**src/rtl/trap_controller.sv**
```systemverilog
// Commit-stage trap and MRET sequencer: prioritises exceptions and interrupts, hands the
// trap record to the CSR unit and runs the PC redirect handshake towards fetch.
module trap_controller #(
    parameter int unsigned XLEN = 32
) (
    input  logic            clk,
    input  logic            rst,
    input  logic            instr_valid_i,
    input  logic [XLEN-1:0] pc_i,
    input  logic [31:0]     instr_i,
    input  logic            instr_misaligned_i,
    input  logic            illegal_instr_i,
    input  logic            ebreak_i,
    input  logic            ecall_i,
    input  logic            load_misaligned_i,
    input  logic            store_misaligned_i,
    input  logic [XLEN-1:0] branch_target_i,
    input  logic [XLEN-1:0] mem_addr_i,
    input  logic            mret_i,
    input  logic            mtime_exc_i,
    input  logic [XLEN-1:0] mtvec_i,
    input  logic [XLEN-1:0] mepc_i,
    output logic            jumpingToMtvec_o,
    output logic [31:0]     excCause_o,
    output logic [31:0]     trapInfo_o,
    output logic [31:0]     trapPc_o,
    output logic            squash_o,
    output logic            stall_o,
    output logic            redirect_valid_o,
    output logic [XLEN-1:0] redirect_pc_o,
    input  logic            redirect_ready_i,
    output logic            mret_o
);

    typedef enum logic [1:0] {
        StIdle,
        StCommit,
        StRedirect,
        StMretRedirect
    } state_e;

    localparam logic [31:0] CauseTimer       = 32'h8000_0007;
    localparam logic [31:0] CauseInstrMisal  = 32'd0;
    localparam logic [31:0] CauseIllegal     = 32'd2;
    localparam logic [31:0] CauseEbreak      = 32'd3;
    localparam logic [31:0] CauseEcall       = 32'd11;
    localparam logic [31:0] CauseLoadMisal   = 32'd4;
    localparam logic [31:0] CauseStoreMisal  = 32'd6;

    state_e          state_q, state_d;
    logic [31:0]     cause_q, cause_d;
    logic [31:0]     info_q, info_d;
    logic [31:0]     tpc_q, tpc_d;
    logic [XLEN-1:0] mepc_q, mepc_d;

    logic            trap_event;
    logic [31:0]     event_cause;
    logic [31:0]     event_info;
    logic [XLEN-1:0] mtvec_aligned;

    assign mtvec_aligned = {mtvec_i[XLEN-1:2], 2'b00};

    // Fixed-priority event decode; timer interrupt outranks every synchronous exception.
    always_comb begin
        trap_event  = 1'b1;
        event_cause = 32'd0;
        event_info  = 32'd0;
        if (mtime_exc_i) begin
            event_cause = CauseTimer;
        end else if (instr_misaligned_i) begin
            event_cause = CauseInstrMisal;
            event_info  = 32'(branch_target_i);
        end else if (illegal_instr_i) begin
            event_cause = CauseIllegal;
            event_info  = instr_i;
        end else if (ebreak_i) begin
            event_cause = CauseEbreak;
            event_info  = 32'(pc_i);
        end else if (ecall_i) begin
            event_cause = CauseEcall;
        end else if (load_misaligned_i) begin
            event_cause = CauseLoadMisal;
            event_info  = 32'(mem_addr_i);
        end else if (store_misaligned_i) begin
            event_cause = CauseStoreMisal;
            event_info  = 32'(mem_addr_i);
        end else begin
            trap_event = 1'b0;
        end
    end

    always_comb begin
        state_d          = state_q;
        cause_d          = cause_q;
        info_d           = info_q;
        tpc_d            = tpc_q;
        mepc_d           = mepc_q;
        jumpingToMtvec_o = 1'b0;
        squash_o         = 1'b0;
        stall_o          = 1'b0;
        redirect_valid_o = 1'b0;
        redirect_pc_o    = '0;
        mret_o           = 1'b0;

        // Combinational outputs must also read zero while reset is held.
        if (!rst) begin
            unique case (state_q)
                StIdle: begin
                    if (instr_valid_i) begin
                        if (trap_event) begin
                            squash_o = 1'b1;
                            stall_o  = 1'b1;
                            cause_d  = event_cause;
                            info_d   = event_info;
                            tpc_d    = 32'(pc_i);
                            state_d  = StCommit;
                        end else if (mret_i) begin
                            mret_o  = 1'b1;
                            stall_o = 1'b1;
                            mepc_d  = mepc_i;
                            state_d = StMretRedirect;
                        end
                    end
                end
                StCommit: begin
                    jumpingToMtvec_o = 1'b1;
                    stall_o          = 1'b1;
                    state_d          = StRedirect;
                end
                StRedirect: begin
                    stall_o          = 1'b1;
                    redirect_valid_o = 1'b1;
                    redirect_pc_o    = mtvec_aligned;
                    if (redirect_ready_i) begin
                        state_d = StIdle;
                    end
                end
                StMretRedirect: begin
                    stall_o          = 1'b1;
                    redirect_valid_o = 1'b1;
                    redirect_pc_o    = mepc_q;
                    if (redirect_ready_i) begin
                        state_d = StIdle;
                    end
                end
                default: begin
                    state_d = StIdle;
                end
            endcase
        end
    end

    always_ff @(posedge clk or posedge rst) begin
        if (rst) begin
            state_q <= StIdle;
            cause_q <= '0;
            info_q  <= '0;
            tpc_q   <= '0;
            mepc_q  <= '0;
        end else begin
            state_q <= state_d;
            cause_q <= cause_d;
            info_q  <= info_d;
            tpc_q   <= tpc_d;
            mepc_q  <= mepc_d;
        end
    end

    assign excCause_o = cause_q;
    assign trapInfo_o = info_q;
    assign trapPc_o   = tpc_q;

endmodule

```
**config.mk**
```make
export PLATFORM = asap7
export DESIGN_NAME = trap_controller
export DESIGN_NICKNAME = d
export VERILOG_FILES = /design/src/rtl/trap_controller.sv
export SDC_FILE = /design/constraint.sdc
export NUM_CORES = 1
export LEC_CHECK = 0
export BUFFER_PORTS_ARGS = -buffer_cell BUFx2_ASAP7_75t_R
export CAP_MARGIN = 20
export CORE_MARGIN = 1
export CORE_UTILIZATION = 43
export CORNER = TC
export CTS_BUF_LIST = BUFx16f_ASAP7_75t_R
export CTS_CLUSTER_SIZE = 24
export DETAILED_ROUTE_END_ITERATION = 10
export PLACE_DENSITY_LB_ADDON = 0.05
export SETUP_SLACK_MARGIN = 5.0
export SLEW_MARGIN = 20
export SYNTH_ARGS = -nofsm -noshare
export SYNTH_HDL_FRONTEND = slang
export SYNTH_SLANG_ARGS = --single-unit
```
**constraint.sdc**
```tcl
# times in ps, capacitances in fF
create_clock -name clk -period 433 [get_ports clk]
set_clock_uncertainty 10 [all_clocks]
set_input_delay 43.3 -clock clk [delete_from_list [all_inputs] [get_ports clk]]
set_output_delay 43.3 -clock clk [all_outputs]
set_load 1 [all_outputs]
```
Word-level counts from Yosys, hierarchy flattened
Cells that the tools add are included.
- $lt $le $gt $ge: 0
- add/sub/neg operators: 0
- reductions and logical operators: 6
- shift-type cells: 0
- mux-type cells: 45
- eq/ne operators: 6
- bitwise operators: 2
- multiply operators: 0
- div/mod/pow operators: 0
- operators with widths (operator ; count):
    32-bit two-way mux ; 9
    32-bit case mux with 2 select lines ; 1
    1-bit two-way mux ; 23
    4-bit two-way mux ; 4
    2-bit two-way mux ; 4
    4-bit AND reduction ; 2
    3-bit two-way mux ; 2
    2-bit case mux with 3 select lines ; 1
    5-bit AND reduction ; 1
    2-bit equality test (second input constant) ; 2
    3-bit inequality test (second input constant) ; 1
    3-bit OR reduction ; 1
    2-bit by 1-bit equality test with 1-bit output (second input constant) ; 1
    2-bit logical NOT ; 1
    2-bit by 1-bit inequality test with 1-bit output (second input constant) ; 1
    2-bit inequality test (second input constant) ; 1
    1-bit NOT ; 2
    1-bit case mux with 2 select lines ; 1
    2-bit OR reduction ; 1
- ROM bits: 0
- bits in registers: 130
- bits in writable memories: 0
- output and inout bits: 133
- memories: 0
- word-level logic and storage cells: 64
- bits in latches: 0

Logic depth before layout (Yosys ltp)
- word-level depth: 11
- depth in mapped cells: 7
- mapped depth without buffers: 4

Worst setup path after synthesis
Ideal clock, no wire load.
- path kind: input -> output
- start point: input rst
- end point: output mret_o
- stages: 5
- path slack: 8.2 ps
- data arrival time: 371.5 ps
- path buffers: 1
- cells stage by stage: INVx2 > AND4x1 > NAND2x1 > BUFx2 > INVx1
- cells in the longest elaborated chain, start to end: 1
- RTL lines (what ; RTL line ; text):
    start: declaration ; 7 ; input logic rst,
    1-bit two-way mux ; 106 ; if (!rst) begin
    end: declaration ; 32 ; output logic mret_o
No other way between the ends.

Final worst setup path
- start point: register state_q[1]
- end point: output redirect_pc_o[23]
- cells in the longest elaborated chain, start to end: 3
- elaborated cells on any way between the ends: 4
- RTL lines (what ; RTL line ; text):
    start: declaration ; 50 ; state_e state_q, state_d;
    start signal: assignment ; 155 ; state_q <= StIdle;
    start signal: assignment ; 161 ; state_q <= state_d;
    2-bit equality test ; 107 ; unique case (state_q)
    32-bit case mux with 2 select lines (*) ; 107 ;
    32-bit two-way mux (*) ; 106 ;
    end: declaration ; 30 ; output logic [XLEN-1:0] redirect_pc_o,
Every way passes the cells marked *; elsewhere a longest branch is shown, timed or not.

==> impl_results.rst <==
.. list-table::
   :header-rows: 1

   * - Metric
     - Value
   * - Status
     - completed
   * - Internal Pwr Total
     - 0.000794 W
   * - Clock period minus worst slack
     - 373 ps
   * - Net switching power of the design
     - 0.000394 W
   * - Fraction of registers with async set/reset
     - 100%
   * - Number of nets with antenna violations after detailed routing
     - 0
   * - Total number of placement rows
     - 51
   * - Initial core utilization
     - 44.2%
   * - DRC
     - 0
   * - Routed wire length on M4
     - 345 microns
   * - Combined area of all synthesized cells
     - 85.5 sq um
   * - Number of global-route vias before repair
     - 6,984
   * - Number of distinct library cell variants in the gate-level netlist after synthesis
     - 31
   * - Actual slew at the worst max-slew pin
     - 261 ps
   * - Worst path required time
     - 380 ps
   * - Global-route usage over all layers
     - 10.8%
   * - Nets@finish
     - 1,201
   * - IR drop worst, VDD
     - 0.00362 V
   * - Proportion of synthesized chip area in sequential cells
     - 45.6%
   * - Core Area
     - 193 sq um
   * - Largest net degree at the start of global routing
     - 108
   * - Top FF cell, synth
     - DFFASRHQNx1
   * - Routed WL
     - 2390 microns
   * - Vias after detailed routing
     - 7,544
   * - M2 wire length
     - 826 microns
   * - Final slew viol count
     - 0
   * - Unrepaired setup endpoints after global routing
     - false
   * - Hpwl dp
     - 1760 microns
   * - Switching Fraction
     - 33.1%
   * - Fmax
     - 2680 MHz
   * - Endpoints failing setup
     - 0
   * - Max Root-Sink Buffers
     - 2
   * - Diode insertion count for antenna repair
     - 0
   * - Clock slew at reported path FFs
     - 15 ps
   * - Area Overhead vs Synth
     - 34.5%
   * - First-pass iteration count of the detailed router
     - 4
   * - Routed wire length per instance
     - 2.16 microns
   * - Largest area contributor in the netlist
     - DFFASRHQNx1
   * - CTS Buf Count
     - 9
   * - Crit path setup slack, layout
     - 59.9 ps
   * - Crit Path Class
     - reg -> out
   * - Capturing element type of the critical path
     - output port
   * - Number of I/O port buffers
     - 307
   * - TritonCTS clock tree
     - done
   * - Kind of path behind the tightest hold check
     - in -> reg
   * - Worst setup slack for register-to-register paths
     - 104 ps
   * - Number of H-tree levels
     - 3
   * - Global-route wire length before repair
     - 3590 microns
   * - Leakage power summed over all cells
     - 83.4 nW
   * - Place WS
     - 69.3 ps
   * - Number of top-level design ports
     - 337
   * - Fraction of power consumed by combinational cells
     - 44.2%
   * - Most common cell in the netlist
     - INVx1
   * - Post-CTS Hold Fix Bufs
     - 0
   * - Floorplan die area
     - 259 sq um
   * - Startpoint type of the worst setup path
     - register
   * - Postcts setup bufs
     - 0
   * - Chip width
     - 16.1 microns
   * - Number of gates given a new drive strength after cts
     - 0
   * - Share of layout cells above drive strength 1
     - 46.8%
   * - Violation count after the first detailed-routing iteration
     - 236
   * - DR WL M3
     - 998 microns
   * - Maximum fanout along the worst path
     - 31
   * - Largest stage delay on the critical path
     - 83 ps
   * - Clk Latency, worst-skew pair
     - 49 ps
   * - RePlAce Congestion
     - 0.561
   * - Critical path cell sequence
     - NOR2x1, OA211x2, BUFx2
   * - FILL cells
     - 1,175
   * - Vertical die dimension
     - 16.1 microns
   * - Total number of clock tree sinks
     - 103
   * - Avg Inst Size Synth
     - 0.139 sq um
   * - Via density per instance
     - 6.83
   * - Total number of yosys warnings
     - 1
   * - Number of endpoints with negative hold slack in the final report
     - 0
   * - Clock network power share
     - 22.1%
   * - Overflow left after global routing
     - 0
   * - Number of synthesized register bits
     - 103
   * - Total negative slack
     - 0 ps
   * - Worst path arrival time
     - 320 ps
   * - Synth top area share
     - 45.6%
   * - Max-capacitance violation count
     - 0
   * - Buffer cell driving the clock tree root
     - BUFx16f
   * - Slowest stage cell, crit path
     - DFFASRHQNx1
   * - Final period utilization
     - 86.2%
   * - Worst slew margin relative to its limit
     - 18.3%
   * - Sequential cell fraction of total power
     - 33.7%
   * - Power per cell area
     - 10,300 mW/mm^2
   * - Synth top cells by count
     - 109 x INVx1, 103 x DFFASRHQNx1, 68 x BUFx2
   * - Leading cell types by total area after synthesis
     - DFFASRHQNx1 46%, OA21x2 7.9%, AO21x1 6.7%
   * - Syn Inst Count
     - 617
-- cells in the final DEF, fill, tap and decap left out, drive strengths merged --
cell	n
AND5	1
OR3	2
INV	117
AND3	4
OR2	2
NAND2	34
TIELO	27
AOI22	2
AND2	1
AO221	33
NOR2	7
AO32	32
OR5	1
AND4	2
OR4	1
AO21	66
OAI21	2
OA21	66
AOI21	5
DFFASRHQN	103
BUF	329
TIEHI	103
OA22	31
OA211	31
-- sequential cells by signal, summed over array words and instances (netlist names) --
signal / cells
excCause_o: 5
state_q: 2
trapPc_o: 32
trapInfo_o: 32
mepc_q: 32
-- stage by stage --
step	power, W	util, %	area, sq um	hold WS (ps)	std cells
global placement	0.000931	57.8	112	47.5	1088
detailed placement	0.000932	57.8	112	48.2	1088
CTS	0.00119	59.5	115	5.62	1104
floorplan	0.000760	-	91.1	44.0	745
finish	0.00119	59.5	115	5.89	1104
global route	0.00123	59.5	115	3.99	1104
-- worst paths after layout --
kind,from,endpoint,cells after the start
hold / removal,mepc_i[27],mepc_q[27]$_DFFE_PP0P_,2
setup / recovery,state_q[1]$_DFFE_PP0P_,redirect_pc_o[23],3
setup reg to reg,state_q[1]$_DFFE_PP0P_,trapInfo_o[4]$_DFFE_PP0P_,5
min in group asynchronous,rst,state_q[1]$_DFFE_PP0P_,3
max in group asynchronous,rst,trapInfo_o[19]$_DFFE_PP0P_,3
hold reg to reg,excCause_o[1]$_DFFE_PP0P_,excCause_o[1]$_DFFE_PP0P_,1
-- worst max-delay path: cells and delay by family (launching register included) --
kind            cells  cell delay, ps
compound gates      1              75
simple gates        1              80
buf+inv             1              23
flops               1              83
-- cell families after synthesis --
family                 after synthesis  synth area share [%]
AO/OA/AOI/OAI                      268                  35.4
buffers and inverters              189                  12.9
flip-flops                         103                  45.6
AND/OR/NAND/NOR                     55                  5.93
other                                2                 0.102
-- per-layer routing --
layer	GRT usage [%]	up-vias
M1	-	2773
M2	23.3	3994
M3	18.8	589
M4	5.82	186
M5	6.07	2
M6	0	0
M7	0	-
-- power by group through the flow --
stage / Clock [W] / Sequential, W / Combinational, W
CTS: 0.000264 / 0.000401 / 0.000529
finish: 0.000263 / 0.000400 / 0.000525
global placement: 0 / 0.000404 / 0.000527
floorplan: 0 / 0.000399 / 0.000361
global route: 0.000274 / 0.000405 / 0.000553
detailed placement: 0 / 0.000406 / 0.000527
-- area by class of cell --
type                       instances  area [sq um]  area share [%]
tap                              102          2.97            2.58
sequential                       103          39.0            33.9
clock inverter                     7         0.510           0.443
tie                              130          5.69            4.94
clock buffer                       9          2.89            2.51
multi-input combinational        323          35.4            30.7
inverter                         110          4.86            4.22
timing repair buffer             320          23.8            20.6
Power figures use the tool's default switching activity.
